[config.mk]
export PLATFORM = asap7
export DESIGN_NAME = spi_tx_scheduler
export DESIGN_NICKNAME = d
export VERILOG_FILES = /design/src/rtl/spi_pkg.sv /design/src/rtl/spi_tx_req_latch.sv /design/src/rtl/spi_tx_scheduler.sv
export SDC_FILE = /design/constraint.sdc
export NUM_CORES = 1
export LEC_CHECK = 0
export BUFFER_PORTS_ARGS = -buffer_cell BUFx2_ASAP7_75t_R
export CORE_MARGIN = 3
export CORE_UTILIZATION = 41
export CORNER = BC
export DETAILED_ROUTE_END_ITERATION = 10
export PLACE_DENSITY = 0.66
export SLEW_MARGIN = 20
export SYNTH_ARGS = -nofsm -noshare
export SYNTH_HDL_FRONTEND = slang
export SYNTH_SLANG_ARGS = --single-unit
[constraint.sdc]
# times in ps, capacitances in fF
create_clock -name clock -period 260 [get_ports clock]
set_clock_uncertainty 5 [all_clocks]
set_input_delay 26 -clock clock [delete_from_list [all_inputs] [get_ports clock]]
set_output_delay 26 -clock clock [all_outputs]
set_load 0.5 [all_outputs]
[src/rtl/spi_pkg.sv]
// Shared types and constants for the SPI transmit scheduler.
package spi_pkg;

  // Main sequencer states.
  typedef enum logic [1:0] {
    IDLE   = 2'd0,
    WORD   = 2'd1,
    SAMPLE = 2'd2,
    META   = 2'd3
  } state_t;

  // Highest-priority pending query, as seen by the sequencer in IDLE.
  typedef enum logic [1:0] {
    GNT_NONE = 2'd0,
    GNT_ID   = 2'd1,
    GNT_DIN  = 2'd2,
    GNT_META = 2'd3
  } grant_t;

  localparam logic [31:0] ID_WORD_DEFAULT = 32'h534C4131;  // "1ALS", LSB first
  localparam logic [7:0]  META_TERM       = 8'h00;         // ends a metadata stream

  // Byte i of a word, byte 0 = [7:0].
  function automatic logic [7:0] pick_byte(input logic [31:0] w, input logic [1:0] i);
    return w[{i, 3'b000} +: 8];
  endfunction

endpackage

[src/rtl/spi_tx_req_latch.sv]
// Pending-query flags, dataIn snapshot and fixed-priority grant.
module spi_tx_req_latch
  import spi_pkg::*;
(
  input  logic        clock,
  input  logic        extReset,
  input  logic        cs,
  input  logic        query_id,
  input  logic        query_dataIn,
  input  logic        query_metadata,
  input  logic [31:0] dataIn,
  input  logic        i_take,
  output grant_t      o_grant,
  output logic [31:0] o_snapshot,
  output logic        o_pending
);

  logic        r_pend_id;
  logic        r_pend_din;
  logic        r_pend_meta;
  logic [31:0] r_snapshot;

  logic w_clr_id;
  logic w_clr_din;
  logic w_clr_meta;

  assign w_clr_id   = i_take && (o_grant == GNT_ID);
  assign w_clr_din  = i_take && (o_grant == GNT_DIN);
  assign w_clr_meta = i_take && (o_grant == GNT_META);

  // Flags set by pulses, cleared when their sequence starts; cs high drops all.
  always_ff @(posedge clock or negedge extReset) begin
    if (!extReset) begin
      r_pend_id   <= 1'b0;
      r_pend_din  <= 1'b0;
      r_pend_meta <= 1'b0;
    end else if (cs) begin
      r_pend_id   <= 1'b0;
      r_pend_din  <= 1'b0;
      r_pend_meta <= 1'b0;
    end else begin
      r_pend_id   <= (r_pend_id   && !w_clr_id)   || query_id;
      r_pend_din  <= (r_pend_din  && !w_clr_din)  || query_dataIn;
      r_pend_meta <= (r_pend_meta && !w_clr_meta) || query_metadata;
    end
  end

  // dataIn is frozen at the moment of the query, not when it is served.
  always_ff @(posedge clock or negedge extReset) begin
    if (!extReset) begin
      r_snapshot <= 32'h0;
    end else if (query_dataIn) begin
      r_snapshot <= dataIn;
    end
  end

  // Fixed priority: ID > dataIn > metadata.
  always_comb begin
    o_grant = GNT_NONE;
    if (r_pend_id)        o_grant = GNT_ID;
    else if (r_pend_din)  o_grant = GNT_DIN;
    else if (r_pend_meta) o_grant = GNT_META;
  end

  assign o_snapshot = r_snapshot;
  assign o_pending  = r_pend_id || r_pend_din || r_pend_meta;

endmodule

[src/rtl/spi_tx_scheduler.sv]
// Arbitrates ID, dataIn snapshot, metadata and sample bytes onto the MISO byte path.
module spi_tx_scheduler
  import spi_pkg::*;
#(
  parameter logic [31:0] ID_WORD = ID_WORD_DEFAULT
) (
  input  logic        clock,
  input  logic        extReset,
  input  logic        cs,
  input  logic        query_id,
  input  logic        query_dataIn,
  input  logic        query_metadata,
  input  logic [31:0] dataIn,
  input  logic        send,
  input  logic [31:0] send_data,
  input  logic [3:0]  send_valid,
  output logic        send_ready,
  input  logic [7:0]  meta_byte,
  input  logic        meta_valid,
  output logic        meta_ready,
  output logic [7:0]  tx_byte,
  output logic        tx_valid,
  input  logic        tx_ready,
  output logic        busy
);

  state_t      r_state,    w_state_next;
  logic [1:0]  r_idx,      w_idx_next;
  logic [31:0] r_word,     w_word_next;
  logic [3:0]  r_bvalid,   w_bvalid_next;
  logic [7:0]  r_tx_byte,  w_tx_byte_next;
  logic        r_tx_valid, w_tx_valid_next;

  grant_t      w_grant;
  logic [31:0] w_snapshot;
  logic        w_pending;
  logic        w_take;
  logic        w_load;
  logic [31:0] w_load_word;
  logic [3:0]  w_load_valid;
  state_t      w_load_state;
  logic [1:0]  w_idx_inc;
  logic        w_tx_fire;
  logic        w_in_meta;

  spi_tx_req_latch u_req (
    .clock          (clock),
    .extReset       (extReset),
    .cs             (cs),
    .query_id       (query_id),
    .query_dataIn   (query_dataIn),
    .query_metadata (query_metadata),
    .dataIn         (dataIn),
    .i_take         (w_take),
    .o_grant        (w_grant),
    .o_snapshot     (w_snapshot),
    .o_pending      (w_pending)
  );

  // Metadata bytes stream straight through; word bytes come from the output register.
  assign w_in_meta  = (r_state == META);
  assign tx_byte    = w_in_meta ? meta_byte  : r_tx_byte;
  assign tx_valid   = w_in_meta ? meta_valid : r_tx_valid;
  assign meta_ready = w_in_meta && tx_ready && meta_valid;
  assign w_tx_fire  = tx_valid && tx_ready;
  assign w_idx_inc  = r_idx + 2'd1;
  assign send_ready = (r_state == IDLE) && !w_pending && !cs;
  assign busy       = (r_state != IDLE) || w_pending;

  // State and output registers.
  always_ff @(posedge clock or negedge extReset) begin
    if (!extReset) begin
      r_state    <= IDLE;
      r_idx      <= 2'd0;
      r_word     <= 32'h0;
      r_bvalid   <= 4'h0;
      r_tx_byte  <= 8'h00;
      r_tx_valid <= 1'b0;
    end else begin
      r_state    <= w_state_next;
      r_idx      <= w_idx_next;
      r_word     <= w_word_next;
      r_bvalid   <= w_bvalid_next;
      r_tx_byte  <= w_tx_byte_next;
      r_tx_valid <= w_tx_valid_next;
    end
  end

  // Arbitration, byte stepping and abort.
  always_comb begin
    w_state_next    = r_state;
    w_idx_next      = r_idx;
    w_word_next     = r_word;
    w_bvalid_next   = r_bvalid;
    w_tx_byte_next  = r_tx_byte;
    w_tx_valid_next = r_tx_valid;
    w_take          = 1'b0;
    w_load          = 1'b0;
    w_load_word     = r_word;
    w_load_valid    = 4'hF;
    w_load_state    = WORD;

    case (r_state)
      IDLE: begin
        if (!cs) begin
          case (w_grant)
            GNT_ID: begin
              w_take      = 1'b1;
              w_load      = 1'b1;
              w_load_word = ID_WORD;
            end
            GNT_DIN: begin
              w_take      = 1'b1;
              w_load      = 1'b1;
              w_load_word = w_snapshot;
            end
            GNT_META: begin
              w_take          = 1'b1;
              w_state_next    = META;
              w_tx_valid_next = 1'b0;
            end
            default: begin
              if (send && send_ready) begin
                w_load       = 1'b1;
                w_load_word  = send_data;
                w_load_valid = send_valid;
                w_load_state = SAMPLE;
              end
            end
          endcase
        end
      end
      WORD, SAMPLE: begin
        // A shown byte advances on transfer; a disabled byte advances after one cycle.
        if (w_tx_fire || !r_tx_valid) begin
          if (r_idx == 2'd3) begin
            w_state_next    = IDLE;
            w_tx_valid_next = 1'b0;
          end else begin
            w_idx_next      = w_idx_inc;
            w_tx_byte_next  = pick_byte(r_word, w_idx_inc);
            w_tx_valid_next = r_bvalid[w_idx_inc];
          end
        end
      end
      META: begin
        if (w_tx_fire && (meta_byte == META_TERM)) begin
          w_state_next = IDLE;
        end
      end
      default: w_state_next = IDLE;
    endcase

    // Starting a word: byte 0 is presented on the very next cycle.
    if (w_load) begin
      w_state_next    = w_load_state;
      w_idx_next      = 2'd0;
      w_word_next     = w_load_word;
      w_bvalid_next   = w_load_valid;
      w_tx_byte_next  = w_load_word[7:0];
      w_tx_valid_next = w_load_valid[0];
    end

    if (cs) begin
      w_state_next    = IDLE;
      w_tx_valid_next = 1'b0;
    end
  end

endmodule

==> flow_summary.ini, run 1 <==
[clock_tree]
max-clock-path-buffers = 2
h-tree-depth = 3
cts.sinks = 81
tritoncts = built
clockRootBuffer = BUFx4
cts_setup_buffers = 0
clk_transition_reported_paths_ps = 17
insertion_delay_ps = 47
cts_buffers = 9

[synthesis]
synth-simple-area-share = 0.169
synthesis.area_sq_um = 64.7
synth.top_cell.area_share = 0.475
yosysWarnings = 1
synth-adder-area-share = 0
syn_area_per_cell_sq_um = 0.147
synth_comb_area_leader = compound AO/OA/AOI/OAI gates
ys_top_cells_by_area = DFFASRHQNx1, AO21x1, NOR2x1
synth_commonest_cells = DFFASRHQNx1, AO21x1, INVx1
ys_seq_area_frac = 0.475
synth_most_common_cell = DFFASRHQNx1
ys_seq_elements = 81
synth_flop_cell = DFFASRHQNx1
syn_inst = 440
synthXorXnorAreaFrac = 0.00744
synth_top_cell_by_area = DFFASRHQNx1
synth-compound-area-share = 0.267
async_flop_share = 1.00
synth_cell_types = 36

[power]
power_frac_comb = 0.482
sequentialPowerShare = 0.374
p_leak_nw = 39.4
vdd_drop_max_uv = 5340
p_int_mw = 1.34
p_sw_uw = 723
power_density_mw_per_mm2 = 24500
switching_share = 0.351
power.total_mw = 2.06
p_clk_frac = 0.143

[setup_path]
crit_type = register to primary output
cpPeakStageDelay_ps = 60
crit_path_end_kind = primary output
cp_num_cells = 6
r2r_cells = 6
cp_max_fo = 17
path_buf_inv = 3
timing.rr.start = r_state[0]
critPathTopFamily = buffers and inverters
crit_chain = BUFx3 > NOR2x1 > BUFx3 > NOR2x1 > AO21x1 > BUFx2
r2r-end = r_word[16]
cp-start-kind = register
cp.arrival_ps = 218
rrSetupSlack_ps = 32
cp_data_required_time_ps = 229
slowest_stage = DFFASRHQNx1

[min_path]
min_to = r_word[30]
hp-start = send_data[30]
hold_depth = 4
holdCritPathClass = input port to register

[final_layout]
areaGrowthSynthToFinish_pct = 29.9
final_area_sq_um = 84.0
drive_gt1_frac = 0.430
post-route-util = 0.552
diodes = 0
nets = 781

[status]
status = finished clean

[floorplan]
initial_core_util = 0.425
die_x_um = 18.6
io_pins = 97
die_h_um = 18.6
rows = 45
dieArea_sq_um = 344
fp.coreArea_sq_um = 152

[placement]
gp_congestion = 0.557
dpl.hpwl_um = 1240
post-place-ws_ps = 40.7
port_buffers = 96
placed_cell_area_sq_um = 76.2

[global_route]
grt_max_degree = 82
grt_pass1_vias = 4810
grt_overflow = 0
grt_pass1_wl_um = 2460
grtUsageTotal = 0.0557

[job]
maxCapViolations = 0

[drt]
drc = 0
antenna_left = 0
viasPerCell = 6.37
wire_per_inst_um = 2.02
vias = 5029
firstDrtPassIters = 4
drt_wl_total_um = 1590
drtIter0Drc = 142

[sta]
hold_violations = 0
setup_viol = 0
min_period_ps = 249
tightest_slew_ps = 169
setup_ws_ps = 10.8
period_share = 0.958
setup_tns_ps = 0
rsz0062_at_grt = no
slew_headroom = 0.472
max_clock_freq_ghz = 4.01
report.final.slew_viol_count = 0
-- how the worst max path moves through the flow --
stage | slack (ps) | end | startpoint
after CTS | 11 | tx_byte[6] | r_state[0]
after global placement | 44 | r_tx_byte[3] | r_state[0]
after detailed placement | 41 | r_tx_byte[6] | r_state[0]
after global routing | 3 | tx_byte[2] | r_state[0]
after floorplan | 67 | r_tx_byte[6] | r_state[0]
final | 11 | tx_byte[6] | r_state[0]
-- power groups by stage --
stage	combinational, mW	clock, mW	sequential [mW]
after global routing	1.04	0.313	0.780
after global placement	0.961	0	0.780
after floorplan	0.877	0	0.752
final	0.993	0.295	0.771
after CTS	0.995	0.300	0.771
after detailed placement	0.965	0	0.783
-- per-layer routing --
layer / up-vias / wire length [um] / global-route usage
M6: 0 / 0 / 0
M4: 55 / 207 / 0.0279
M1: 1941 / - / -
M5: 0 / 114 / 0.0295
M2: 2756 / 589 / 0.119
M7: - / 0 / 0
M3: 277 / 680 / 0.0989
-- sequential cells by signal, indices dropped and copies added, names as in the netlist --
name	flops
r_bvalid	3
r_idx	2
u_req.o_snapshot	32
r_tx_byte	8
u_req.r_pend_meta	1
r_word	30
u_req.r_pend_id	1
u_req.r_pend_din	1
r_state	2
r_tx_valid	1
-- cells in the final DEF (no fill, tap or decap), types with 2 or more instances in the layout --
| master | netlist | routed |
|---|---|---|
| BUFx3 | 5 | 13 |
| AO21x1 | 57 | 57 |
| INVx3 | 0 | 2 |
| BUFx8 | 0 | 3 |
| DFFASRHQNx1 | 81 | 81 |
| OR2x2 | 3 | 3 |
| BUFx2 | 16 | 181 |
| AOI21x1 | 11 | 11 |
| AO21x2 | 2 | 2 |
| TIEHIx1 | 1 | 81 |
| OR3x1 | 4 | 4 |
| OR5x1 | 3 | 3 |
| NOR2x1 | 36 | 36 |
| BUFx4 | 0 | 9 |
| AO221x1 | 17 | 17 |
| NAND2x1 | 24 | 24 |
| AND3x1 | 7 | 7 |
| XNOR2x2 | 2 | 2 |
| OAI21x1 | 3 | 3 |
| OA211x2 | 18 | 18 |
| OA21x2 | 28 | 28 |
| AO32x1 | 3 | 3 |
| AND2x2 | 29 | 29 |
| AND5x2 | 2 | 2 |
| AND4x1 | 2 | 2 |
| OA222x2 | 4 | 4 |
| INVx1 | 55 | 55 |
| AOI22x1 | 11 | 11 |
-- final cells by class --
class	count	area, sq um
inverter	55	2.41
clock buffer	13	1.52
tap	90	2.62
multi-input combinational	274	28.6
timing repair buffer	194	14.4
tie	81	3.54
fill	859	68.2
sequential	81	30.7
clock inverter	2	0.146
-- repair_timing --
item                      CTS  global route
hold buffers               82             2
hold endpoints to repair   75             5
resized for setup           0             0
-- worst reg2reg max path, stage delays in order (launching register included) --
cell and delay, ps:
DFFASRHQNx1 60, AND2x2 29, AND2x2 24, NAND2x2 31
BUFx3 31, AO221x1 17, OA21x2 16
-- kinds of logic (layout without fill, tap and decap cells) --
logic type / after synthesis / after routing
xor+xnor: 3 / 3
compound gates: 156 / 156
flops: 81 / 81
simple gates: 115 / 115
other cells: 1 / 81
buf+inv: 84 / 264
-- stage by stage --
step / hold slack (ps) / instances
2_1_floorplan: 4.10 / 520
3_3_place_gp: 33.5 / 691
5_1_grt: 0.460 / 790
6_report: 1.92 / 790
3_5_place_dp: 33.3 / 691
4_1_cts: 0.0547 / 788
(Power assumes the default switching activity.)
==> inputs of run 2 (changes only) <==
Settings changed: BUFFER_PORTS_ARGS -buffer_cell BUFx2_ASAP7_75t_R to unset, CORE_ASPECT_RATIO set to 2, CORE_UTILIZATION 41 to 40, DONT_BUFFER_PORTS set to 1, PLACE_DENSITY 0.66 to 0.6.
==> flow_summary.ini, run 2 (same netlist as run 1, synthesis figures left out) <==
[status]
status = finished clean

[setup_path]
crit_type = register to register
cpMostUsedCell = AND2x2
slowest_stage = DFFASRHQNx1
rrSetupSlack_ps = 9
cp-start-kind = register
crit_chain = AND2x2 > AND2x2 > NAND2x1 > AO32x1 > AO21x1
cp.arrival_ps = 281
r2r_cells = 5
critPathTopFamily = simple AND/OR/NAND/NOR gates
r2r-end = r_tx_byte[3]
cpPeakStageDelay_ps = 68
path_buf_inv = 0
cp_max_fo = 15
timing.rr.start = r_state[1]
crit_path_end_kind = register
cp_data_required_time_ps = 290

[clock_tree]
clk_transition_reported_paths_ps = 19
max-clock-path-buffers = 2
insertion_delay_ps = 48
cts.sinks = 81
clockRootBuffer = BUFx4
cts_buffers = 9
h-tree-depth = 3
tritoncts = built

[placement]
port_buffers = 0
post-place-ws_ps = 25.2
gp_congestion = 0.573
dpl.hpwl_um = 1270
placed_cell_area_sq_um = 70.1

[floorplan]
rows = 65
dieArea_sq_um = 359
io_pins = 97
fp.coreArea_sq_um = 157
initial_core_util = 0.411
die_h_um = 24.0
die_x_um = 15.0

[final_layout]
final_area_sq_um = 85.1
fillers = 889
largest_reg_flops = 32
layout_commonest_cell = BUFx2
nets = 776
drive_gt1_frac = 0.425
final_cell_mix = BUFx2, DFFASRHQNx1, TIEHIx1, AO21x1, INVx1
diodes = 0
areaGrowthSynthToFinish_pct = 31.6

[sta]
min_period_ps = 251
setup_ws_ps = 8.66
rsz0062_at_grt = no
slew_headroom = 0.598
hold_violations = 0
period_share = 0.967
setup_viol = 0
max_clock_freq_ghz = 3.98
report.final.slew_viol_count = 0
setup_tns_ps = 0
tightest_slew_ps = 129

[drt]
antenna_left = 0
viasPerCell = 6.05
drt_wl_total_um = 1720
vias = 4994
drc = 0
wire_per_inst_um = 2.08
firstDrtPassIters = 4
drtIter0Drc = 118

[global_route]
grtUsageTotal = 0.0561
grt_overflow = 0
grt_max_degree = 55
grt_pass1_wl_um = 2540
grt_pass1_vias = 4694

[min_path]
hold_depth = 4
holdCritPathClass = input port to register
min_to = r_tx_byte[2]
hp-start = send_data[2]

[power]
vdd_drop_max_uv = 5800
power_density_mw_per_mm2 = 24700
p_leak_nw = 40.8

[job]
maxCapViolations = 0
-- run 2: through the flow --
| stage | hold WS, ps | total power [mW] | std cells | util |
|---|---|---|---|---|
| 2_1_floorplan | 4.10 | 1.63 | 520 | - |
| 3_3_place_gp | 12.0 | 1.66 | 632 | 0.446 |
| 3_5_place_dp | 12.1 | 1.67 | 632 | 0.446 |
| 4_1_cts | -16.1 | 2.08 | 778 | 0.519 |
| 5_1_grt | 0.673 | 2.17 | 826 | 0.541 |
| 6_report | 2.38 | 2.10 | 826 | 0.541 |
-- run 2: final cells by class --
type,count,area (sq um),share of cell area
multi-input cells,275,28.7,0.338
well taps,130,3.79,0.0446
tie cells,81,3.54,0.0416
clock buffers,13,1.63,0.0192
clock inverters,3,0.248,0.00291
inverters,55,2.41,0.0283
flip-flops and latches,81,30.7,0.361
repair buffers,188,14.0,0.165
-- run 2: where the power goes --
group          switching [mW]  internal, mW  total [mW]
clock                   0.167         0.163       0.330
combinational           0.450         0.542       0.992
sequential              0.127         0.650       0.776
-- run 2: metal layers --
layer | vias to the layer above | GRT usage | wire (um)
M3 | 269 | 0.115 | 859
M7 | - | 0 | 0
M5 | 0 | 0.0260 | 108
M4 | 52 | 0.0376 | 232
M1 | 1933 | - | -
M6 | 0 | 0 | 0
M2 | 2740 | 0.0965 | 516
-- run 2: worst reg2reg max path: stages, from the launching register on --
cell and delay [ps]:
DFFASRHQNx1 68, AND2x2 35, AND2x2 27, NAND2x1 57, AO32x1 31, AO21x1 15
-- run 2: how the worst max path moves through the flow --
stage	startpoint	to	slack [ps]	depth (start not counted)
floorplan	r_state[0]	r_tx_byte[6]	67	8
global placement	r_state[1]	r_word[17]	29	5
detailed placement	r_state[1]	r_word[23]	25	5
CTS	r_state[1]	r_word[17]	10	6
global route	r_state[1]	r_tx_byte[3]	5	5
finish	r_state[1]	r_tx_byte[3]	9	5
-- run 2: timing repair --
action,4_1_cts,5_1_grt
hold endpoints to repair,158,31
setup buffers,0,0
hold buffers,130,47
setup endpoints to repair,0,11
==> inputs of run 3 (changes only) <==
Settings changed: CORE_UTILIZATION 40 to 63, GPL_TIMING_DRIVEN set to 0, HOLD_SLACK_MARGIN set to 10.0, PLACE_DENSITY 0.6 to 0.84.
==> flow_summary.ini, run 3 (same netlist as run 1, synthesis figures left out) <==
[setup_path]
crit_type = register to register
crit_chain = BUFx6f > AND2x2 > AND2x2 > NAND2x2 > BUFx2 > AO221x1 > BUFx2 > OA21x2 > BUFx2
cp-start-kind = register
cp.arrival_ps = 275
timing.rr.start = r_state[0]
crit_path_end_kind = register
path_buf_inv = 4
cpMostUsedCell = BUFx2
cp_data_required_time_ps = 291
slowest_stage = DFFASRHQNx1
r2r_cells = 9
rrSetupSlack_ps = 16
crit_start = r_state[0]
critPathTopFamily = buffers and inverters
r2r-end = r_word[20]
cpPeakStageDelay_ps = 45
cp_max_fo = 10

[placement]
post-place-ws_ps = 53.0
placed_cell_area_sq_um = 71.2
gp_congestion = 0.558
dpl.hpwl_um = 1260
port_buffers = 0

[drt]
wl_m2_um = 506
drt_wl_total_um = 2250
vias = 6149
firstDrtPassIters = 4
drc = 0
viasPerCell = 7.11
drtIter0Drc = 327
m3_length_um = 1180
antenna_left = 0
wire_per_inst_um = 2.60
m4_length_um = 392

[min_path]
holdCritPathClass = input port to asynchronous set/reset pin

[clock_tree]
cts_buffers = 9
h-tree-depth = 3
cts_setup_buffers = 0
clk_transition_reported_paths_ps = 22
cts.sinks = 81
max-clock-path-buffers = 2
insertion_delay_ps = 49
clockRootBuffer = BUFx4
tritoncts = built

[final_layout]
fillers = 278
final_cell_mix = BUFx2, DFFASRHQNx1, TIEHIx1, AO21x1, INVx1
final_area_sq_um = 89.6
diodes = 0
layout_commonest_cell = BUFx2
largest_reg_flops = 32
nets = 841
drive_gt1_frac = 0.476
areaGrowthSynthToFinish_pct = 38.5

[floorplan]
fp.coreArea_sq_um = 100
initial_core_util = 0.646
die_h_um = 20.3
die_x_um = 13.2
dieArea_sq_um = 268
io_pins = 97
rows = 52

[power]
p_leak_nw = 44.5
vdd_drop_max_uv = 6860
power_density_mw_per_mm2 = 25700
power.total_mw = 2.30

[status]
status = finished clean

[sta]
setup_viol = 0
hold_violations = 0
slew_headroom = 0.480
tightest_slew_ps = 166
max_clock_freq_ghz = 4.09
min_period_ps = 244
setup_ws_ps = 15.6
report.final.slew_viol_count = 0
period_share = 0.940
rsz0062_at_grt = no
setup_tns_ps = 0

[global_route]
grt_pass1_wl_um = 2630
grt_max_degree = 82
grt_overflow = 0
grtUsageTotal = 0.0771
grt_pass1_vias = 4969

[job]
maxCapViolations = 0
run 3: cell count changes in the layout (fill, tap and decap cells not counted), sizes merged:
cell / before / now
BUF: 201 / 265
INV: 58 / 60
NAND2: 26 / 25
run 3: worst max path at each step:
stage | end | slack, ps | cells past startpoint
after floorplan | r_tx_byte[6] | 67 | 8
final | r_word[20] | 16 | 9
after global placement | r_word[18] | 54 | 7
after detailed placement | r_word[18] | 53 | 7
after CTS | tx_byte[6] | 19 | 5
after global routing | tx_byte[6] | 11 | 5
run 3: what timing repair did:
item,4_1_cts,5_1_grt
hold endpoints to repair,159,48
hold buffers,129,96
setup endpoints to repair,0,0
run 3: power breakdown:
group,total (mW),switching (mW),internal [mW]
sequential,0.771,0.122,0.649
clock,0.324,0.184,0.139
combinational,1.20,0.551,0.653
total,2.30,0.857,1.44
run 3: tightest hold or removal path: stages:
cell   delay [ps]
BUFx2          10
BUFx2          12
BUFx8          15
BUFx8          26
run 3: routing by layer:
| layer | GRT usage | share of wire | up-vias |
|---|---|---|---|
| M7 | 0 | 0 | - |
| M2 | 0.122 | 0.22 | 3130 |
| M3 | 0.171 | 0.52 | 851 |
| M5 | 0.0419 | 0.077 | 0 |
| M4 | 0.0410 | 0.17 | 106 |
| M1 | - | - | 2062 |
| M6 | 0 | 0 | 0 |
run 3: area by class of cell:
cell class,instances,area [sq um],area share
sequential,81,30.7,0.343
tap,104,3.03,0.0339
multi-input combinational,274,28.6,0.320
clock inverter,5,0.452,0.00505
clock buffer,11,1.33,0.0148
buffer,29,2.86,0.0319
tie,81,3.54,0.0396
inverter,55,2.41,0.0269
timing repair buffer,225,16.6,0.185
run 3: metrics by stage:
step | cells | hold slack, ps | util
after floorplan | 520 | 4.10 | -
after global placement | 624 | 12.0 | 0.711
after detailed placement | 624 | 12.0 | 0.711
after CTS | 769 | -15.1 | 0.825
after global routing | 865 | 9.29 | 0.895
final | 865 | 8.04 | 0.895
